Note: the PDK is modified. The flow below ran on ASAP7 with modified .lib files, in which the cells' delays, pin capacitances and power were randomly rescaled. The results are therefore not those of the original ASAP7. The other PDK files (.lef, .gds, wire RC) are unchanged.

`config.mk`:
```
export PLATFORM = asap7
export DESIGN_NAME = ptw_mem_arbiter
export DESIGN_NICKNAME = d
export VERILOG_FILES = /design/src/rtl/ptw_mem_arbiter.sv
export SDC_FILE = /design/constraint.sdc
export NUM_CORES = 1
export LEC_CHECK = 0
export BUFFER_PORTS_ARGS = -buffer_cell BUFx4_ASAP7_75t_R
export CAP_MARGIN = 40
export CORE_UTILIZATION = 25
export CORNER = TC
export DETAILED_ROUTE_END_ITERATION = 12
export PLACE_DENSITY = 0.55
export SLEW_MARGIN = 30
export SYNTH_ARGS = -nofsm -noshare
export SYNTH_HDL_FRONTEND = slang
export SYNTH_SLANG_ARGS = --single-unit
export TC_NLDM_LIB_FILES = /design/modified/asap7sc7p5t_AO_RVT_TT_nldm_211120.lib /design/modified/asap7sc7p5t_INVBUF_RVT_TT_nldm_220122.lib /design/modified/asap7sc7p5t_OA_RVT_TT_nldm_211120.lib /design/modified/asap7sc7p5t_SIMPLE_RVT_TT_nldm_211120.lib /design/modified/asap7sc7p5t_SEQ_RVT_TT_nldm_220123.lib
```
`constraint.sdc`:
```
# times in ps, capacitances in fF
create_clock -name clk -period 300 [get_ports clk]
set_clock_uncertainty 5 [all_clocks]
set_input_delay 30 -clock clk [delete_from_list [all_inputs] [get_ports clk]]
set_output_delay 30 -clock clk [all_outputs]
set_load 1 [all_outputs]
```
`src/rtl/ptw_mem_arbiter.sv`:
```
// ptw_mem_arbiter
//   Shares one memory read port between NUM_REQ page-table walkers. Each walker
//   pulses req_valid once and later receives a one-cycle rsp_ready pulse. Requests
//   are latched into per-walker pend/addr_q slots and served one at a time, in
//   round-robin order. A walker may cancel with req_abort. A WAIT timeout turns a
//   hung memory port into an error response.
//
// Ports
//   clk, rst     clock; synchronous active-high reset
//   req_valid    per-walker request pulse
//   req_addr     per-walker PTE address, slice i = [i*PADDR_WIDTH +: PADDR_WIDTH]
//   req_abort    per-walker cancel
//   rsp_ready    one-hot, one-cycle response pulse
//   rsp_err      error flag, qualified by rsp_ready
//   rsp_data     PTE, qualified by rsp_ready (0 otherwise)
//   mem_req      read request, held until mem_gnt
//   mem_addr     read address, 0 when mem_req is low
//   mem_gnt      memory accepts the request
//   mem_rvalid   read data valid
//   mem_rdata    read data
//   mem_err      bus error, qualified by mem_rvalid
//   busy         FSM active or any request pending
//   state_dbg    current FSM state (IDLE=0, REQ=1, WAIT=2, RESP=3)
//
// Handshake: req_valid is a single-cycle pulse. A walker has at most one request
// in flight, and the pulse is ignored while that walker is still pending.
// mem_req/mem_addr are held stable until the cycle in which mem_gnt is high.
// Exactly one read is outstanding at a time, and its data returns with mem_rvalid.
module ptw_mem_arbiter #(
  parameter int NUM_REQ     = 2,
  parameter int PADDR_WIDTH = 64,
  parameter int DATA_WIDTH  = 64,
  parameter int TIMEOUT     = 255
) (
  input  logic                           clk,
  input  logic                           rst,
  input  logic [NUM_REQ-1:0]             req_valid,
  input  logic [NUM_REQ*PADDR_WIDTH-1:0] req_addr,
  input  logic [NUM_REQ-1:0]             req_abort,
  output logic [NUM_REQ-1:0]             rsp_ready,
  output logic [NUM_REQ-1:0]             rsp_err,
  output logic [DATA_WIDTH-1:0]          rsp_data,
  output logic                           mem_req,
  output logic [PADDR_WIDTH-1:0]         mem_addr,
  input  logic                           mem_gnt,
  input  logic                           mem_rvalid,
  input  logic [DATA_WIDTH-1:0]          mem_rdata,
  input  logic                           mem_err,
  output logic                           busy,
  output logic [1:0]                     state_dbg
);

  localparam int IW = $clog2(NUM_REQ);
  localparam int CW = (TIMEOUT > 1) ? $clog2(TIMEOUT) : 1;
  localparam logic [CW-1:0] CNT_LAST = CW'((TIMEOUT > 0) ? TIMEOUT - 1 : 0);

  typedef enum logic [1:0] {IDLE = 2'd0, REQ = 2'd1, WAIT = 2'd2, RESP = 2'd3} state_t;

  state_t                   state, state_nx;
  logic [NUM_REQ-1:0]       pend;
  logic [PADDR_WIDTH-1:0]   addr_q [NUM_REQ];
  logic [IW-1:0]            gidx, rr_ptr, pick;
  logic                     pick_vld;
  logic [NUM_REQ-1:0]       eligible;
  logic [CW-1:0]            cnt;
  logic [DATA_WIDTH-1:0]    data_q;
  logic                     err_q, kill, timeout_hit;

  // (base + k) modulo NUM_REQ, for k in [0, NUM_REQ]
  function automatic logic [IW-1:0] wrap_add(input logic [IW-1:0] base, input int k);
    int s;
    s = int'(base) + k;
    if (s >= NUM_REQ) s = s - NUM_REQ;
    return IW'(s);
  endfunction

  // Round-robin pick: the walk runs downward so the lowest offset from rr_ptr wins.
  // A walker aborting this very cycle is not eligible, so nothing is granted to a
  // slot that is being cleared on the same edge.
  always_comb begin
    pick     = '0;
    pick_vld = 1'b0;
    eligible = pend & ~req_abort;
    for (int k = NUM_REQ - 1; k >= 0; k--) begin
      if (eligible[wrap_add(rr_ptr, k)]) begin
        pick     = wrap_add(rr_ptr, k);
        pick_vld = 1'b1;
      end
    end
  end

  assign timeout_hit = (TIMEOUT > 0) && (cnt == CNT_LAST);

  always_ff @(posedge clk) begin
    if (rst) state <= IDLE;
    else     state <= state_nx;
  end

  always_comb begin
    state_nx  = state;
    mem_req   = 1'b0;
    mem_addr  = '0;
    rsp_ready = '0;
    rsp_err   = '0;
    rsp_data  = '0;
    case (state)
      IDLE: if (pick_vld) state_nx = REQ;
      REQ: begin
        mem_req  = 1'b1;
        mem_addr = addr_q[gidx];
        if (mem_gnt) state_nx = WAIT;
      end
      WAIT: if (mem_rvalid || timeout_hit) state_nx = RESP;
      RESP: begin
        // A killed transaction still passes through RESP, but it stays silent.
        if (!kill) begin
          rsp_ready[gidx] = 1'b1;
          rsp_err[gidx]   = err_q;
          rsp_data        = data_q;
        end
        state_nx = IDLE;
      end
      default: state_nx = IDLE;
    endcase
  end

  always_ff @(posedge clk) begin
    if (rst) begin
      pend   <= '0;
      gidx   <= '0;
      rr_ptr <= '0;
      cnt    <= '0;
      data_q <= '0;
      err_q  <= 1'b0;
      kill   <= 1'b0;
      for (int i = 0; i < NUM_REQ; i++) addr_q[i] <= '0;
    end else begin
      for (int i = 0; i < NUM_REQ; i++) begin
        if (req_abort[i]) begin
          // The granted walker keeps its slot until RESP; its abort becomes kill below.
          if (!((state != IDLE) && (gidx == IW'(i)))) pend[i] <= 1'b0;
        end else if (req_valid[i] && !pend[i]) begin
          pend[i]   <= 1'b1;
          addr_q[i] <= req_addr[i*PADDR_WIDTH +: PADDR_WIDTH];
        end
      end
      case (state)
        IDLE: if (pick_vld) begin
          gidx   <= pick;
          rr_ptr <= wrap_add(pick, 1);
        end
        REQ: if (mem_gnt) cnt <= '0;
        WAIT: begin
          if (mem_rvalid) begin
            data_q <= mem_rdata;
            err_q  <= mem_err;
          end else if (timeout_hit) begin
            data_q <= '0;
            err_q  <= 1'b1;
          end else begin
            cnt <= cnt + 1'b1;
          end
        end
        RESP: begin
          pend[gidx] <= 1'b0;
          kill       <= 1'b0;
        end
        default: ;
      endcase
      if ((state == REQ || state == WAIT) && req_abort[gidx]) kill <= 1'b1;
    end
  end

  assign busy      = (state != IDLE) || (|pend);
  assign state_dbg = state;

endmodule

```
`asap7_excerpts/config.mk`:
```
# From asap7/config.mk (excerpt)
# A value set with ?= is a default, which the design's own settings replace.
export DONT_USE_CELLS          = *x1p*_ASAP7* *xp*_ASAP7*
export DONT_USE_CELLS          += SDF* ICG*
export IO_PLACER_H             ?= M4
export IO_PLACER_V             ?= M5
export PLACE_DENSITY ?= 0.60
export MIN_ROUTING_LAYER       ?= M2
export MIN_CLK_ROUTING_LAYER   ?= M4
export MAX_ROUTING_LAYER       ?= M7
```
`asap7_excerpts/tech.lef`:
```
# From asap7/lef/asap7_tech_1x_201209.lef (excerpt)
LAYER M2
  TYPE ROUTING ;
  DIRECTION HORIZONTAL ;
  WIDTH 0.018 ;
  PITCH 0.045 0.036 ;
END M2
LAYER M3
  TYPE ROUTING ;
  DIRECTION VERTICAL ;
  PITCH 0.036 ;
  WIDTH 0.018 ;
END M3
LAYER M4
  TYPE ROUTING ;
  DIRECTION HORIZONTAL ;
  PITCH 0.048 ;
  WIDTH 0.024 ;
END M4
LAYER M5
  TYPE ROUTING ;
  DIRECTION VERTICAL ;
  PITCH 0.048 ;
  WIDTH 0.024 ;
END M5
LAYER M6
  TYPE ROUTING ;
  DIRECTION HORIZONTAL ;
  PITCH 0.064 ;
  WIDTH 0.032 ;
END M6
LAYER M7
  TYPE ROUTING ;
  DIRECTION VERTICAL ;
  PITCH 0.064 ;
  WIDTH 0.032 ;
  TYPE ROUTING ;
  DIRECTION VERTICAL ;
END M7
# From asap7/lef/asap7sc7p5t_28_R_1x_220121a.lef (excerpt)
SITE asap7sc7p5t
  CLASS CORE ;
  SIZE 0.054 BY 0.270 ;
END asap7sc7p5t
```
`asap7_excerpts/setRC.tcl`:
```
# From asap7/setRC.tcl (excerpt)
# kohm/um and fF/um, for estimates until the routed wires are extracted.
set_layer_rc -layer M2 -resistance 4.62311E-02 -capacitance 1.84542E-01
set_layer_rc -layer M3 -resistance 3.63251E-02 -capacitance 1.53955E-01
set_layer_rc -layer M4 -resistance 2.03083E-02 -capacitance 1.89434E-01
set_layer_rc -layer M5 -resistance 1.93005E-02 -capacitance 1.71593E-01
set_layer_rc -layer M6 -resistance 1.18619E-02 -capacitance 1.76146E-01
set_layer_rc -layer M7 -resistance 1.25311E-02 -capacitance 1.47030E-01
set_wire_rc -signal -resistance 3.23151E-02 -capacitance 1.73323E-01
set_wire_rc -clock -resistance 5.13971E-02 -capacitance 1.44549E-01
```
`asap7_excerpts/modified/cells.lib`:
```
/* modified .lib (not the original values) */
/* Excerpt of the modified library that the flow read. It holds, for a selection of cell families,
   the type with the most instances after synthesis (run 1). It also covers part of the worst setup
   path after layout (run 1). Delay tables are given for some arcs of that path, cut to the rows and
   columns near its slews and loads. The other tables are samples, cut to their first index points.
   Units and nominal conditions, the same in each file, are given once. Everything else is left out.
   */
/* /design/modified/asap7sc7p5t_AO_RVT_TT_nldm_211120.lib (modified) */
library (asap7sc7p5t_AO_RVT_TT_nldm_211120) {
  delay_model : table_lookup;
  capacitive_load_unit (1,ff);
  leakage_power_unit : "1pW";
  time_unit : "1ps";
  voltage_unit : "1V";
  nom_voltage : 0.7;
  lu_table_template (delay_template_7x7_x1) {
    variable_1 : input_net_transition;
    variable_2 : total_output_net_capacitance;
  }
  power_lut_template (power_template_7x7_x1) {
    variable_1 : input_transition_time;
    variable_2 : total_output_net_capacitance;
  }
  cell (AO22x1_ASAP7_75t_R) {
    area : 0.13122;
    leakage_power () {
      value : 96.514;
    }
    pin (Y) {
      direction : output;
      function : "(A1 * A2) + (B1 * B2)";
      timing () {
        related_pin : "A1";
        timing_sense : positive_unate;
        timing_type : combinational;
        cell_rise (delay_template_7x7_x1) {
          index_1 ("5, 10");
          index_2 ("0.72, 1.44, 2.88");
          values ( \
            "15.0985, 17.6769, 22.1799", \
            "15.9491, 18.5255, 23.0286" \
          );
        }
      }
      internal_power () {
        related_pin : "B2";
        when : "(!A1 * !A2 * B1)";
        rise_power (power_template_7x7_x1) {
          index_1 ("5, 10");
          index_2 ("0.72, 1.44");
          values ( \
            "0.0923366, 0.0961209", \
            "0.0898188, 0.0932168" \
          );
        }
      }
    }
    pin (A1) {
      direction : input;
      capacitance : 0.414347;
    }
    pin (A2) {
      direction : input;
      capacitance : 0.453519;
    }
    pin (B1) {
      direction : input;
      capacitance : 0.440595;
    }
    pin (B2) {
      direction : input;
      capacitance : 0.470021;
    }
  }
}
/* /design/modified/asap7sc7p5t_INVBUF_RVT_TT_nldm_220122.lib (modified) */
library (asap7sc7p5t_INVBUF_RVT_TT_nldm_211120) {
  lu_table_template (delay_template_7x7_x1) {
    variable_1 : input_net_transition;
    variable_2 : total_output_net_capacitance;
  }
  power_lut_template (power_template_7x7_x1) {
    variable_1 : input_transition_time;
    variable_2 : total_output_net_capacitance;
  }
  cell (BUFx12f_ASAP7_75t_R) {
    area : 0.26244;
    pin (Y) {
      direction : output;
      function : "A";
      timing () {
        related_pin : "A";
        timing_sense : positive_unate;
        timing_type : combinational;
        cell_fall (delay_template_7x7_x1) {
          index_1 ("20, 40");
          index_2 ("11.52, 23.04");
          values ( \
            "25.8992, 30.1431", \
            "32.4269, 36.7881" \
          );
        }
      }
    }
    pin (A) {
      direction : input;
      capacitance : 2.4366;
    }
  }
  cell (BUFx24_ASAP7_75t_R) {
    area : 0.4374;
    pin (Y) {
      direction : output;
      function : "A";
      timing () {
        related_pin : "A";
        timing_sense : positive_unate;
        timing_type : combinational;
        cell_fall (delay_template_7x7_x1) {
          index_1 ("20, 40");
          index_2 ("23.04, 46.08, 92.16");
          values ( \
            "35.7209, 41.3096, 51.0056", \
            "43.6142, 49.213, 58.9216" \
          );
        }
      }
    }
    pin (A) {
      direction : input;
      capacitance : 2.44427;
    }
  }
  cell (BUFx2_ASAP7_75t_R) {
    area : 0.0729;
    leakage_power () {
      value : 109.141;
    }
    pin (Y) {
      direction : output;
      function : "A";
      internal_power () {
        related_pin : "A";
        rise_power (power_template_7x7_x1) {
          index_1 ("5, 10, 20");
          index_2 ("1.44, 2.88");
          values ( \
            "0.130345, 0.136578", \
            "0.127611, 0.133327", \
            "0.121921, 0.12557" \
          );
        }
      }
    }
    pin (A) {
      direction : input;
      capacitance : 0.55565;
    }
  }
  cell (BUFx4_ASAP7_75t_R) {
    area : 0.10206;
    pin (Y) {
      direction : output;
      function : "A";
      timing () {
        related_pin : "A";
        timing_sense : positive_unate;
        timing_type : combinational;
        cell_fall (delay_template_7x7_x1) {
          index_1 ("10, 20, 40");
          index_2 ("2.88, 5.76");
          values ( \
            "30.1256, 34.0408", \
            "33.9903, 37.919", \
            "42.0245, 45.9484" \
          );
        }
      }
    }
    pin (A) {
      direction : input;
      capacitance : 0.560301;
    }
  }
  cell (INVx1_ASAP7_75t_R) {
    area : 0.04374;
    leakage_power () {
      value : 32.23;
    }
    pin (Y) {
      direction : output;
      function : "!A";
      timing () {
        related_pin : "A";
        timing_sense : negative_unate;
        timing_type : combinational;
        cell_rise (delay_template_7x7_x1) {
          index_1 ("5, 10");
          index_2 ("0.72, 1.44, 2.88");
          values ( \
            "8.42672, 12.0063, 19.0021", \
            "10.6132, 14.1714, 21.1217" \
          );
        }
      }
    }
    pin (A) {
      direction : input;
      capacitance : 0.681921;
    }
  }
}
/* /design/modified/asap7sc7p5t_OA_RVT_TT_nldm_211120.lib (modified) */
library (asap7sc7p5t_OA_RVT_TT_nldm_211120) {
  lu_table_template (delay_template_7x7_x1) {
    variable_1 : input_net_transition;
    variable_2 : total_output_net_capacitance;
  }
  cell (OA211x2_ASAP7_75t_R) {
    area : 0.11664;
    leakage_power () {
      value : 90.3142;
    }
    pin (Y) {
      direction : output;
      function : "(A1 * B * C) + (A2 * B * C)";
      timing () {
        related_pin : "A2";
        timing_sense : positive_unate;
        timing_type : combinational;
        cell_fall (delay_template_7x7_x1) {
          index_1 ("20, 40, 80");
          index_2 ("1.44, 2.88, 5.76");
          values ( \
            "45.0998, 50.0821, 58.0871", \
            "53.492, 58.4126, 66.421", \
            "67.1506, 72.3232, 80.5552" \
          );
        }
      }
    }
    pin (A1) {
      direction : input;
      capacitance : 0.458806;
    }
    pin (A2) {
      direction : input;
      capacitance : 0.485894;
    }
    pin (B) {
      direction : input;
      capacitance : 0.370183;
    }
    pin (C) {
      direction : input;
      capacitance : 0.380187;
    }
  }
}
/* /design/modified/asap7sc7p5t_SIMPLE_RVT_TT_nldm_211120.lib (modified) */
library (asap7sc7p5t_SIMPLE_RVT_TT_nldm_211120) {
  lu_table_template (delay_template_7x7_x1) {
    variable_1 : input_net_transition;
    variable_2 : total_output_net_capacitance;
  }
  cell (AND3x1_ASAP7_75t_R) {
    area : 0.08748;
    leakage_power () {
      value : 58.4408;
    }
    pin (Y) {
      direction : output;
      function : "(A * B * C)";
      timing () {
        related_pin : "A";
        timing_sense : positive_unate;
        timing_type : combinational;
        cell_rise (delay_template_7x7_x1) {
          index_1 ("5, 10, 20");
          index_2 ("0.72, 1.44, 2.88");
          values ( \
            "17.3035, 20.2916, 25.4018", \
            "18.3272, 21.3527, 26.4042", \
            "20.5914, 23.5299, 28.6312" \
          );
        }
      }
    }
    pin (A) {
      direction : input;
      capacitance : 0.583857;
    }
    pin (B) {
      direction : input;
      capacitance : 0.547485;
    }
    pin (C) {
      direction : input;
      capacitance : 0.546767;
    }
  }
  cell (NAND2x1_ASAP7_75t_R) {
    area : 0.08748;
    leakage_power () {
      value : 88.4984;
    }
    pin (Y) {
      direction : output;
      function : "(!A) + (!B)";
      timing () {
        related_pin : "A";
        timing_sense : negative_unate;
        timing_type : combinational;
        cell_rise (delay_template_7x7_x1) {
          index_1 ("5, 10");
          index_2 ("0.72, 1.44, 2.88");
          values ( \
            "11.1035, 14.2752, 20.4614", \
            "12.939, 16.2148, 22.3803" \
          );
        }
      }
    }
    pin (A) {
      direction : input;
      capacitance : 1.02979;
    }
    pin (B) {
      direction : input;
      capacitance : 1.02994;
    }
  }
  cell (NOR2x1_ASAP7_75t_R) {
    area : 0.08748;
    leakage_power () {
      value : 85.3453;
    }
    pin (Y) {
      direction : output;
      function : "(!A * !B)";
      timing () {
        related_pin : "A";
        timing_sense : negative_unate;
        timing_type : combinational;
        cell_rise (delay_template_7x7_x1) {
          index_1 ("5, 10");
          index_2 ("0.72, 1.44, 2.88");
          values ( \
            "8.73638, 11.3774, 16.5801", \
            "10.1517, 12.8136, 18.0434" \
          );
        }
      }
    }
    pin (A) {
      direction : input;
      capacitance : 1.11151;
    }
    pin (B) {
      direction : input;
      capacitance : 1.12907;
    }
  }
  cell (OR3x1_ASAP7_75t_R) {
    area : 0.08748;
    leakage_power () {
      value : 85.9443;
    }
    pin (Y) {
      direction : output;
      function : "(A) + (B) + (C)";
      timing () {
        related_pin : "A";
        timing_sense : positive_unate;
        timing_type : combinational;
        cell_rise (delay_template_7x7_x1) {
          index_1 ("5, 10, 20");
          index_2 ("0.72, 1.44, 2.88");
          values ( \
            "10.1116, 12.4374, 16.8573", \
            "11.3851, 13.7065, 18.1334", \
            "13.5701, 15.8971, 20.3289" \
          );
        }
      }
    }
    pin (A) {
      direction : input;
      capacitance : 0.567849;
    }
    pin (B) {
      direction : input;
      capacitance : 0.53094;
    }
    pin (C) {
      direction : input;
      capacitance : 0.531214;
    }
  }
  cell (XNOR2x2_ASAP7_75t_R) {
    area : 0.16038;
    leakage_power () {
      value : 264.921;
    }
    pin (Y) {
      direction : output;
      function : "(A * B) + (!A * !B)";
      timing () {
        related_pin : "A";
        timing_sense : positive_unate;
        timing_type : combinational;
        when : "B";
        cell_rise (delay_template_7x7_x1) {
          index_1 ("5, 10, 20");
          index_2 ("1.44, 2.88, 5.76");
          values ( \
            "19.8862, 23.2423, 29.0058", \
            "20.9348, 24.2904, 30.055", \
            "22.9763, 26.3209, 32.064" \
          );
        }
      }
    }
    pin (A) {
      direction : input;
      capacitance : 0.855936;
    }
    pin (B) {
      direction : input;
      capacitance : 0.827506;
    }
  }
}
/* /design/modified/asap7sc7p5t_SEQ_RVT_TT_nldm_220123.lib (modified) */
library (asap7sc7p5t_SEQ_RVT_TT_nldm_220123) {
  lu_table_template (delay_template_7x7) {
    variable_1 : input_net_transition;
    variable_2 : total_output_net_capacitance;
  }
  power_lut_template (passive_power_template_7x1) {
    variable_1 : input_transition_time;
  }
  cell (DFFHQNx1_ASAP7_75t_R) {
    area : 0.2916;
    leakage_power () {
      value : 236.629;
    }
    pin (QN) {
      direction : output;
      function : "IQN";
    }
    pin (CLK) {
      direction : input;
      capacitance : 0.484231;
      internal_power () {
        when : "(!D * !QN)";
        fall_power (passive_power_template_7x1) {
          index_1 ("5, 10, 20");
          values ( \
            "0.585314, 0.581813, 0.575796" \
          );
        }
      }
    }
    pin (D) {
      direction : input;
      capacitance : 0.569998;
    }
    ff (IQN,IQNN) {
      clocked_on : "CLK";
      next_state : "!D";
    }
  }
  cell (DFFHQNx3_ASAP7_75t_R) {
    area : 0.32076;
    pin (QN) {
      direction : output;
      function : "IQN";
      timing () {
        related_pin : "CLK";
        timing_sense : non_unate;
        timing_type : rising_edge;
        cell_fall (delay_template_7x7) {
          index_1 ("5, 10, 20");
          index_2 ("1.44, 2.88");
          values ( \
            "72.8514, 78.3324", \
            "74.8052, 80.2734", \
            "78.4961, 83.9681" \
          );
        }
      }
    }
    pin (CLK) {
      direction : input;
      capacitance : 0.484767;
    }
    pin (D) {
      direction : input;
      capacitance : 0.569854;
    }
    ff (IQN,IQNN) {
      clocked_on : "CLK";
      next_state : "!D";
    }
  }
}
```
The following results are with the modified .lib, not the original.
The excerpt's cells in the synthesized netlist (run 1)
Instances and area: INVx1 (count 213, total area 9.317 um^2); DFFHQNx1 (count 209, total area 60.944 um^2); AO22x1 (count 150, total area 19.683 um^2); BUFx2 (count 134, total area 9.769 um^2); AND3x1 (count 77, total area 6.736 um^2); OA211x2 (count 68, total area 7.932 um^2); NAND2x1 (count 68, total area 5.949 um^2); NOR2x1 (count 9, total area 0.787 um^2); BUFx12f (count 6, total area 1.575 um^2); OR3x1 (count 4, total area 0.350 um^2); XNOR2x2 (count 2, total area 0.321 um^2); types not in the excerpt (24) (count 160, total area 20.572 um^2); total (count 1100, total area 143.934 um^2).

Slew, load and delay along the final worst setup path (run 1)
Loads are pin plus wire capacitance. Wire resistance can move a delay away from a plain table lookup.

Path kind: register to output. Launch clock arrival: 89.6 ps.

Arc by arc: DFFHQNx3 (pins CLK -> QN, edge in and out rise -> fall, wire delay to the input 0.0 ps, slew at the input 16.5 ps, load capacitance 2.46 fF, cell delay 81.0 ps, output arrival 170.6 ps); BUFx12f (pins A -> Y, edge in and out fall -> fall, wire delay to the input 0.2 ps, slew at the input 33.5 ps, load capacitance 20.69 fF, cell delay 32.5 ps, output arrival 203.3 ps); BUFx24 (pins A -> Y, edge in and out fall -> fall, wire delay to the input 0.9 ps, slew at the input 22.4 ps, load capacitance 17.10 fF, cell delay 32.8 ps, output arrival 237.0 ps); OA211x2 (pins A2 -> Y, edge in and out fall -> fall, wire delay to the input 12.1 ps, slew at the input 41.7 ps, load capacitance 0.59 fF, cell delay 51.2 ps, output arrival 300.3 ps); BUFx4 (pins A -> Y, edge in and out fall -> fall, wire delay to the input 0.0 ps, slew at the input 15.8 ps, load capacitance 1.22 fF, cell delay 30.1 ps, output arrival 330.4 ps).

Data arrival time: 330.5 ps. Required time: 265.0 ps. Path slack: -65.5 ps.

The following results are with the modified .lib, not the original.
==> results of run 1 <==
## power groups by stage
stage	registers (mW)	logic [mW]	clock network, mW
final	0.908	0.349	0.561
after global routing	0.907	0.366	0.597
after CTS	0.908	0.291	0.574
after detailed placement	0.936	0.217	0
after global placement	0.936	0.217	0
after floorplan	0.933	0.141	0
## critical path: stages, from the launching register on
cell and delay [ps]:
DFFHQNx3 81, BUFx12f 33, BUFx24 33, OA211x2 51, BUFx4 30
## state kept, by name, summed over array words and instances (netlist names), named ones only
register,flops
addr_q,128
cnt,8
rr_ptr,1
kill,1
data_q,64
state_dbg,2
err_q,1
pend,2
gidx,1
## Yosys cell counts, types with 3 or more instances
cell type,number
AO22x1,150
AO22x2,42
DFFHQNx1,209
NOR2x1,9
BUFx6f,3
BUFx3,7
NAND2x1,68
AOI21x1,3
BUFx12f,6
OA21x2,3
OR3x1,4
OA211x2,68
AND2x2,22
INVx1,213
BUFx2,134
AO21x1,10
AND2x4,50
AND3x1,77
## how the worst max path moves through the flow
stage / from / endpoint / depth (start not counted)
6_report: register / mem_addr[23] / 4
5_1_grt: register / mem_addr[2] / 5
4_1_cts: register / mem_addr[47] / 5
3_5_place_dp: state_dbg[0] / mem_addr[30] / 5
3_3_place_gp: state_dbg[0] / mem_addr[30] / 5
2_1_floorplan: state_dbg[0] / mem_addr[14] / 6
## logic make-up (layout without fill, tap and decap cells)
group,count (synthesis),after routing,synth area share [%]
DFF,209,209,42.34
and+or+nand+nor,236,238,16.57
AOI/OAI and AO/OA,287,287,25.57
buffers and inverters,366,1168,15.30
xor gates and xnor gates,2,2,0.2229
## cell type report
type	count	area (sq um)
tap	176	5.132
sequential	209	61.00
clock buffer	20	4.870
multi-input combinational	527	61.82
inverter	215	9.564
timing repair buffer	930	85.53
clock inverter	3	0.1750
fill	2554	340.3
## timing repair
item / CTS / global route
setup endpoints to repair: 134 / 134
cloned: 10 / 6
resized for setup: 80 / 99
hold endpoints to repair: 206 / 103
pin swaps: 0 / 5
hold buffers: 306 / 230
setup buffers: 2 / 16
## layer usage
layer	GRT usage (%)	wire length [um]	vias to the layer above
M7	0	0	-
M6	0	1	0
M5	1.584	154	2
M4	4.866	604	162
M3	13.49	2037	824
M2	16.22	1742	7017
M1	-	-	5185
## stage by stage
step	util, %	instance area [sq um]
final	40.13	228.1
after global routing	40.13	228.1
after CTS	36.37	206.7
after detailed placement	30.72	174.6
after global placement	30.72	174.6
after floorplan	-	143.9
==> run_results.csv, run 1 <==
group,metric,value,unit
timing,setup_viol,135,
placement,dpl.hpwl,2797,um
status,outcome,"finished, violations left",
final_layout,fin_nets,2098,
clocking,clkLatencyLatePin,92,ps
routing,final_antenna_net_count,0,
synth,ys_types,35,
global_route,grt_pass1_vias,11200,
power_and_ir_drop,p_clk_share,30.9,%
placement,io_buffers,336,
setup_path,critical_path.max_fanout,20,
worst_hold_path,hold_class,"in2reg",
floorplanning,row_count,88,
global_route,grt_pass1_wl,6287,um
timing,finalCritPeriodShare,121.8,%
power_and_ir_drop,total_power,1.818,mW
routing,drtIter0Drc,208,
clocking,cts_sinks,209,
final_layout,drive_above_1_share,61.13,%
run,maxCapViolations,0,
synth,yosys.area.top_type,"DFFHQNx1",
final_layout,final_cell_mix,"BUFx2 (538), BUFx4 (272), INVx1 (210)",
synth,seq_area_frac_synth,42.34,%
timing,relSlewSlack,53.95,%
synth,async_flop_share,0,%
routing,drt-total-wl,4541,um
global_route,grt_max_degree,65,
setup_path,cp-end-kind,"output pin",
power_and_ir_drop,ir_worst_vdd,0.003149,V
setup_path,rrSetupSlack,-4,ps
placement,dp_cells,1487,
power_and_ir_drop,leakage,211.6,nW
setup_path,worstPathArrival,331,ps
clocking,cts-htree-levels,1,
timing,hold_viol_final,0,
floorplanning,core,568.4,sq um
floorplanning,ios,337,
floorplanning,die-area,675.7,sq um
timing,final.setup.tns,-7522,ps
setup_path,worstReg2RegStart,"state_dbg[0]",
floorplanning,die_x,25.99,um
clocking,cts-root-buf,"BUFx8",
timing,worstMarginPinSlew,147.4,ps
timing,setup_slack,-65.53,ps
global_route,track_usage,7.349,%
clocking,cts_buffer_depth,3,
timing,clock.fmax,2736,MHz
synth,synthesis.area,143.9,sq um
setup_path,reg2regPathDepth,9,
routing,vias,13190,
global_route,gr-total-overflow,0,
power_and_ir_drop,combinationalPowerShare,19.2,%
floorplanning,dieHeight,25.99,um
clocking,numCtsBuffers,14,
routing,drc_errors,0,
synth,ys_top_cells_by_area,"DFFHQNx1 (42%), AO22x1 (14%), BUFx2 (6.8%)",
power_and_ir_drop,pwr-share-seq,49.9,%
clocking,tritoncts,"done",
synth,synth_warnings,1,
synth,dominantRegCellSynth,"DFFHQNx1",
worst_hold_path,hold_end,"data_q[44]",
synth,syn_inst,1100,
synth,synth-seq-cells,209,
setup_path,timing.rr.end,"cnt[6]",
final_layout,final_cells,2080,
final_layout,syn_to_final_growth,58.47,%
routing,dr.pass1.iters,4,
placement,routabilityCongestion,0.5630,
synth,syn-mean-instance-area,0.1308,sq um
timing,grt_setup_unrepaired,"true",
timing,holdWs,6.015,ps
setup_path,critPathKind,"reg2out",
worst_hold_path,min_path_cells,5,
power_and_ir_drop,powerDensity,7969,nW/um^2
power_and_ir_drop,switchingPower,0.4779,mW
timing,finalMaxSlewViolations,0,
power_and_ir_drop,p_int,1.340,mW
clocking,path_clk_slew,18,ps
power_and_ir_drop,switching_share,26.29,%
final_layout,diodes,0,
synth,syn-num-nets,1301,
setup_path,required,265,ps
floorplanning,start_util,25.32,%
final_layout,layout_commonest_cell,"BUFx2",
synth,synth_top_area_share,42.34,%
status,violations,"setup timing",
placement,pre_cts_ws,19.65,ps
timing,period_needed,365.5,ps
routing,via_per_inst,6.341,
setup_path,crit_path_start_kind,"register",
routing,wl_per_cell,2.183,um
worst_hold_path,hp-start,"mem_rvalid",
No activity file was read; power rests on OpenSTA's default activity.
==> inputs of run 2 (changes only) <==
--- a/config.mk
+++ b/config.mk
@@ -5,6 +5,7 @@
 export SDC_FILE = /design/constraint.sdc
 export NUM_CORES = 1
 export LEC_CHECK = 0
+export ABC_AREA = 1
 export BUFFER_PORTS_ARGS = -buffer_cell BUFx4_ASAP7_75t_R
 export CAP_MARGIN = 40
 export CORE_UTILIZATION = 25
The following results are with the modified .lib, not the original.
==> run 2 against run 1 <==
Compared with the run above:
- the flow still finishes with violations (setup timing)
- power rose by 8.0%
- register-to-register slack improved by 8 ps
- sequential power rose by 0.4%
- combinational power rose by 28%
- first-iteration DRC count rose by 21%
- critical endpoint is now mem_addr[26]
- largest cell class unchanged
- highest routed layer is now M5
==> run_results.csv, run 2 <==
group,metric,value,unit
final_layout,syn_to_final_growth,58.99,%
global_route,grt_pass1_wl,7044,um
synth,async_flop_share,0,%
placement,dp_cells,1604,
final_layout,drive_above_1_share,54.89,%
timing,relSlewSlack,50.08,%
global_route,grt_pass1_vias,12510,
floorplanning,die-area,715.8,sq um
clocking,cts_sinks,209,
power_and_ir_drop,ir_worst_vdd,0.003593,V
clocking,clkLatencyLatePin,91,ps
final_layout,top_register,"addr_q",
final_layout,layout_commonest_cell,"BUFx2",
clocking,cts-root-buf,"BUFx8",
final_layout,fillers,2781,
placement,io_buffers,336,
final_layout,reg_top3,"addr_q (128), data_q (64), cnt (8)",
timing,setup_slack,-70.18,ps
timing,finalMaxSlewViolations,0,
global_route,grt_max_degree,65,
synth,ys_top_cells_by_area,"DFFHQNx1 (40%), NAND2x1 (8.2%), INVx1 (6.0%)",
synth,synth_top_area_share,39.78,%
routing,drtIter0Drc,251,
routing,via_per_inst,6.294,
setup_path,rrSetupSlack,5,ps
clocking,numCtsBuffers,14,
global_route,track_usage,7.758,%
timing,finalCritPeriodShare,123.4,%
synth,syn-mean-instance-area,0.1275,sq um
global_route,grt-busiest-layer,"M2",
routing,wl_per_cell,2.158,um
final_layout,ff_latch_area,61.00,sq um
run,maxCapViolations,0,
power_and_ir_drop,powerDensity,8056,nW/um^2
global_route,grtUsagem4,3.892,%
setup_path,critical_path.max_fanout,8,
floorplanning,row_count,91,
global_route,grtUsagem2,18.03,%
setup_path,critPathKind,"reg2out",
synth,synth_warnings,1,
timing,worstMarginPinSlew,159.7,ps
timing,period_needed,370.2,ps
synth,post-synth-top-count-cell,"INVx1",
synth,yosys.area.top_type,"DFFHQNx1",
final_layout,diodes,0,
timing,grt_setup_unrepaired,"true",
routing,drt-total-wl,4875,um
setup_path,crit_path_start_kind,"register",
timing,clock.fmax,2701,MHz
routing,vias,14220,
final_layout,fin_nets,2270,
final_layout,final_cell_mix,"BUFx2 (589), INVx1 (210), DFFHQNx1 (206)",
synth,ys_types,29,
worst_hold_path,hold_class,"in2reg",
final_layout,final_cells,2259,
synth,seq_area_frac_synth,39.78,%
clocking,cts-htree-levels,1,
synth,synth-seq-cells,209,
synth,dominantRegCellSynth,"DFFHQNx1",
synth,syn_inst,1202,
placement,routabilityCongestion,0.5608,
global_route,grt_use_m3,14.64,%
final_layout,fin_area,243.6,sq um
synth,synth_commonest_cells,"INVx1 (211), DFFHQNx1 (209), NAND2x1 (144)",
clocking,tritoncts,"done",
routing,drc_errors,0,
routing,dr.pass1.iters,4,
floorplanning,start_util,25.27,%
floorplanning,ios,337,
final_layout,multi_input_comb_area,66.47,sq um
floorplanning,dieHeight,26.76,um
power_and_ir_drop,leakage,228.2,nW
clocking,cts_buffer_depth,3,
setup_path,worstPathArrival,335,ps
floorplanning,die_x,26.76,um
clocking,path_clk_slew,17,ps
final_layout,largest_register_ff_count,128,
setup_path,cp-end-kind,"output pin",
synth,synthesis.area,153.2,sq um
status,outcome,"finished, violations left",
placement,dpl.hpwl,3054,um
synth,syn-num-nets,1403,
floorplanning,core,606.3,sq um
routing,final_antenna_net_count,0,
placement,dpl_cell_area,181.1,sq um
timing,setup_viol,135,
status,violations,"setup timing",
global_route,gr-total-overflow,0,
timing,hold_viol_final,0,
setup_path,required,265,ps
[run 2: layout make-up]
class,instances,share of cell area [%]
clock inverters,4,0.1377
multi-input cells,615,27.29
repair buffers,1015,39.22
inverters,214,3.950
well taps,182,2.179
flip-flops and latches,209,25.04
clock buffers,20,2.185
[run 2: worst max-delay path: stages, from the launching register on]
cell	delay [ps]
DFFHQNx1	65
BUFx6f	31
INVx11	12
NOR2x2	21
BUFx6f	34
OA211x2	51
BUFx6f	22
[run 2: final timing paths]
path / cells after the start / start / endpoint
max reg2reg: 9 / state_dbg[0] / data_q[17]
min: 5 / mem_rdata[42] / data_q[42]
min reg2reg: 1 / err_q / err_q
max: 6 / state_dbg[1] / mem_addr[26]
[run 2: kinds of logic (layout without fill, tap and decap cells)]
kind of cell           count (synthesis)  count (layout)  synth area share (%)
DFF                                  209             209                 39.78
AOI/OAI and AO/OA                    356             356                 27.54
and+or+nand+nor                      258             259                 14.87
buffers and inverters                379            1253                 17.81
[run 2: power by group]
| group | switching (mW) | internal [mW] |
|---|---|---|
| registers | 0.0197 | 0.892 |
| clock network | 0.325 | 0.281 |
| logic | 0.218 | 0.227 |
[run 2: routing by layer]
metal	wire, um	vias to the layer above
M1	-	5675
M2	1841	7492
M3	2217	907
M4	655	144
M5	161	0
M6	0	0
M7	0	-
[run 2: repair_timing]
item	4_1_cts	5_1_grt
pin swaps	48	43
setup buffers	20	10
hold buffers	336	252
cloned	20	1
gates resized for setup	311	35
hold endpoints to repair	205	93
endpoints found under the setup margin	134	149
[run 2: through the flow]
step | hold WS (ps) | TNS (ps) | total power [mW] | utilization [%] | setup slack (ps)
2_1_floorplan | 25.96 | 0 | 1.154 | - | 38.74
3_3_place_gp | 50.12 | 0 | 1.235 | 29.86 | 20.88
3_5_place_dp | 50.59 | 0 | 1.236 | 29.86 | 21.17
4_1_cts | -45.62 | -7842 | 1.920 | 36.89 | -77.19
5_1_grt | 0.1455 | -8939 | 2.018 | 40.17 | -82.98
6_report | 3.327 | -7020 | 1.962 | 40.17 | -70.18
==> inputs of run 3 (changes only) <==
--- a/config.mk
+++ b/config.mk
@@ -10,6 +10,7 @@
 export CAP_MARGIN = 40
 export CORE_UTILIZATION = 25
 export CORNER = TC
+export CTS_CLUSTER_DIAMETER = 15
 export DETAILED_ROUTE_END_ITERATION = 12
 export PLACE_DENSITY = 0.55
 export SLEW_MARGIN = 30
==> constraint.sdc (replaced) <==
# times in ps, capacitances in fF
create_clock -name clk -period 380 [get_ports clk]
set_clock_uncertainty 5 [all_clocks]
set_input_delay 38 -clock clk [delete_from_list [all_inputs] [get_ports clk]]
set_output_delay 38 -clock clk [all_outputs]
set_load 1 [all_outputs]
The following results are with the modified .lib, not the original.
==> run 3 against run 2 <==
Compared with the run above:
- the flow still finishes with violations (setup timing)
- combinational power fell by 27%
- sequential cell count unchanged
- register-to-register slack improved by 32 ps
- routed wire length fell by 4.1%
- cell count is 4.6% lower
- largest power group unchanged
==> run_results.csv, run 3 (synthesized netlist as in run 2, its figures left out) <==
group,metric,value,unit
power_and_ir_drop,leakage,202.6,nW
clocking,clkLatencyLatePin,91,ps
final_layout,drive_above_1_share,52.03,%
routing,via_per_inst,6.445,
clocking,tritoncts,"done",
setup_path,required,337,ps
final_layout,largest_register_ff_count,128,
timing,clock.fmax,2581,MHz
placement,io_buffers,336,
final_layout,final_cell_mix,"BUFx2 (528), BUFx4 (282), INVx1 (210)",
routing,dr.pass1.iters,4,
final_layout,fin_nets,2166,
clocking,path_clk_slew,18,ps
timing,finalMaxSlewViolations,0,
global_route,grt_pass1_vias,12240,
clocking,cts_buffer_depth,3,
timing,worstMarginPinSlew,187.6,ps
routing,drc_errors,0,
timing,grt_setup_unrepaired,"true",
global_route,grt_max_degree,66,
global_route,gr-total-overflow,0,
final_layout,syn_to_final_growth,49.63,%
placement,pre_cts_ws,48.77,ps
timing,final.setup.tns,-197.8,ps
floorplanning,die_x,26.76,um
setup_path,crit_family,"buffers and inverters",
setup_path,critPathMaxStageDelay,71,ps
setup_path,cp_slowest_cell,"DFFHQNx2",
power_and_ir_drop,ir_worst_vdd,0.002771,V
worst_hold_path,hold_class,"in2reg",
timing,relSlewSlack,41.36,%
routing,m2Wirelength,1803,um
final_layout,layout_commonest_cell,"BUFx2",
power_and_ir_drop,powerDensity,6621,nW/um^2
timing,hold_viol_final,0,
setup_path,worstPathArrival,344,ps
timing,holdWs,3.572,ps
clocking,cts-root-buf,"BUFx8",
timing,setup_slack,-7.417,ps
floorplanning,dieHeight,26.76,um
clocking,cts-htree-levels,1,
final_layout,diodes,0,
routing,m4_length,667,um
floorplanning,row_count,91,
global_route,grt_pass1_wl,6814,um
setup_path,cp-end-kind,"output pin",
setup_path,critPathKind,"reg2out",
final_layout,top_register,"addr_q",
timing,finalCritPeriodShare,102.0,%
final_layout,fin_util,37.81,%
routing,wl_per_cell,2.171,um
floorplanning,core,606.3,sq um
status,outcome,"finished, violations left",
setup_path,critical_path.max_fanout,8,
routing,drtIter0Drc,267,
floorplanning,start_util,25.27,%
clocking,cts_sinks,209,
routing,final_antenna_net_count,0,
status,violations,"setup timing",
clocking,numCtsBuffers,14,
setup_path,path_cells,"BUFx6f, INVx11, NOR2x2, BUFx6f, OA211x2, BUFx6f",
placement,dpl.hpwl,2975,um
power_and_ir_drop,total_power,1.518,mW
timing,period_needed,387.4,ps
setup_path,crit_top_cell,"BUFx6f",
floorplanning,die-area,715.8,sq um
global_route,track_usage,7.482,%
setup_path,cp.buffers_inverters,4,
placement,routabilityCongestion,0.5743,
run,maxCapViolations,0,
timing,setup_viol,51,
final_layout,reg_top3,"addr_q (128), data_q (64), cnt (8)",
routing,drt-total-wl,4676,um
routing,vias,13880,
routing,m3_wirelength,2066,um
final_layout,fillers,2835,
floorplanning,ios,337,
setup_path,crit_path_start_kind,"register",
run 3: worst paths after layout:
kind / from / to / slack (ps) / cells past startpoint
setup / recovery: state_dbg[1] / mem_addr[50] / -7 / 6
hold reg to reg: err_q / err_q / 52 / 1
hold / removal: mem_rvalid / data_q[54] / 4 / 4
setup reg to reg: state_dbg[1] / data_q[59] / 36 / 9
run 3: cell type report:
| class | instances | area [sq um] | share of cell area, % |
|---|---|---|---|
| tap | 182 | 5.307 | 2.315 |
| clock buffer | 19 | 5.205 | 2.271 |
| inverter | 214 | 9.594 | 4.185 |
| sequential | 209 | 61.03 | 26.62 |
| clock inverter | 4 | 0.5540 | 0.2417 |
| timing repair buffer | 909 | 81.90 | 35.72 |
| multi-input combinational | 617 | 65.65 | 28.64 |
run 3: through the flow:
step	std cells	area (sq um)
global placement	1579	178.1
global route	2154	229.2
finish	2154	229.2
detailed placement	1579	178.1
floorplan	1202	153.2
CTS	1948	212.8
run 3: per-layer routing:
layer	part of all wire [%]	vias up	global-route usage, %
M7	0	-	0
M6	0	0	0
M5	2.9	0	1.426
M4	14	149	4.295
M3	44	916	13.87
M2	39	7349	17.16
M1	-	5468	-
run 3: worst register-to-register path: stages (launching register included):
cell,delay (ps)
DFFHQNx2,71
BUFx6f,29
INVx11,11
BUFx3,29
BUFx3,31
AND3x1,25
BUFx3,56
NAND2x1,42
AOI21x1,11
BUFx2,20
run 3: what timing repair did:
action	CTS	global route
gates cloned	10	1
hold buffers	325	202
pin swaps	16	16
hold endpoints to repair	208	107
setup endpoints to repair	132	124
setup buffers	11	2
resized for setup	131	22
run 3: where the power goes:
| group | internal, mW | switching [mW] | total [mW] |
|---|---|---|---|
| clock network | 0.219 | 0.255 | 0.474 |
| registers | 0.704 | 0.0170 | 0.721 |
| logic | 0.160 | 0.162 | 0.323 |
| total | 1.08 | 0.435 | 1.52 |
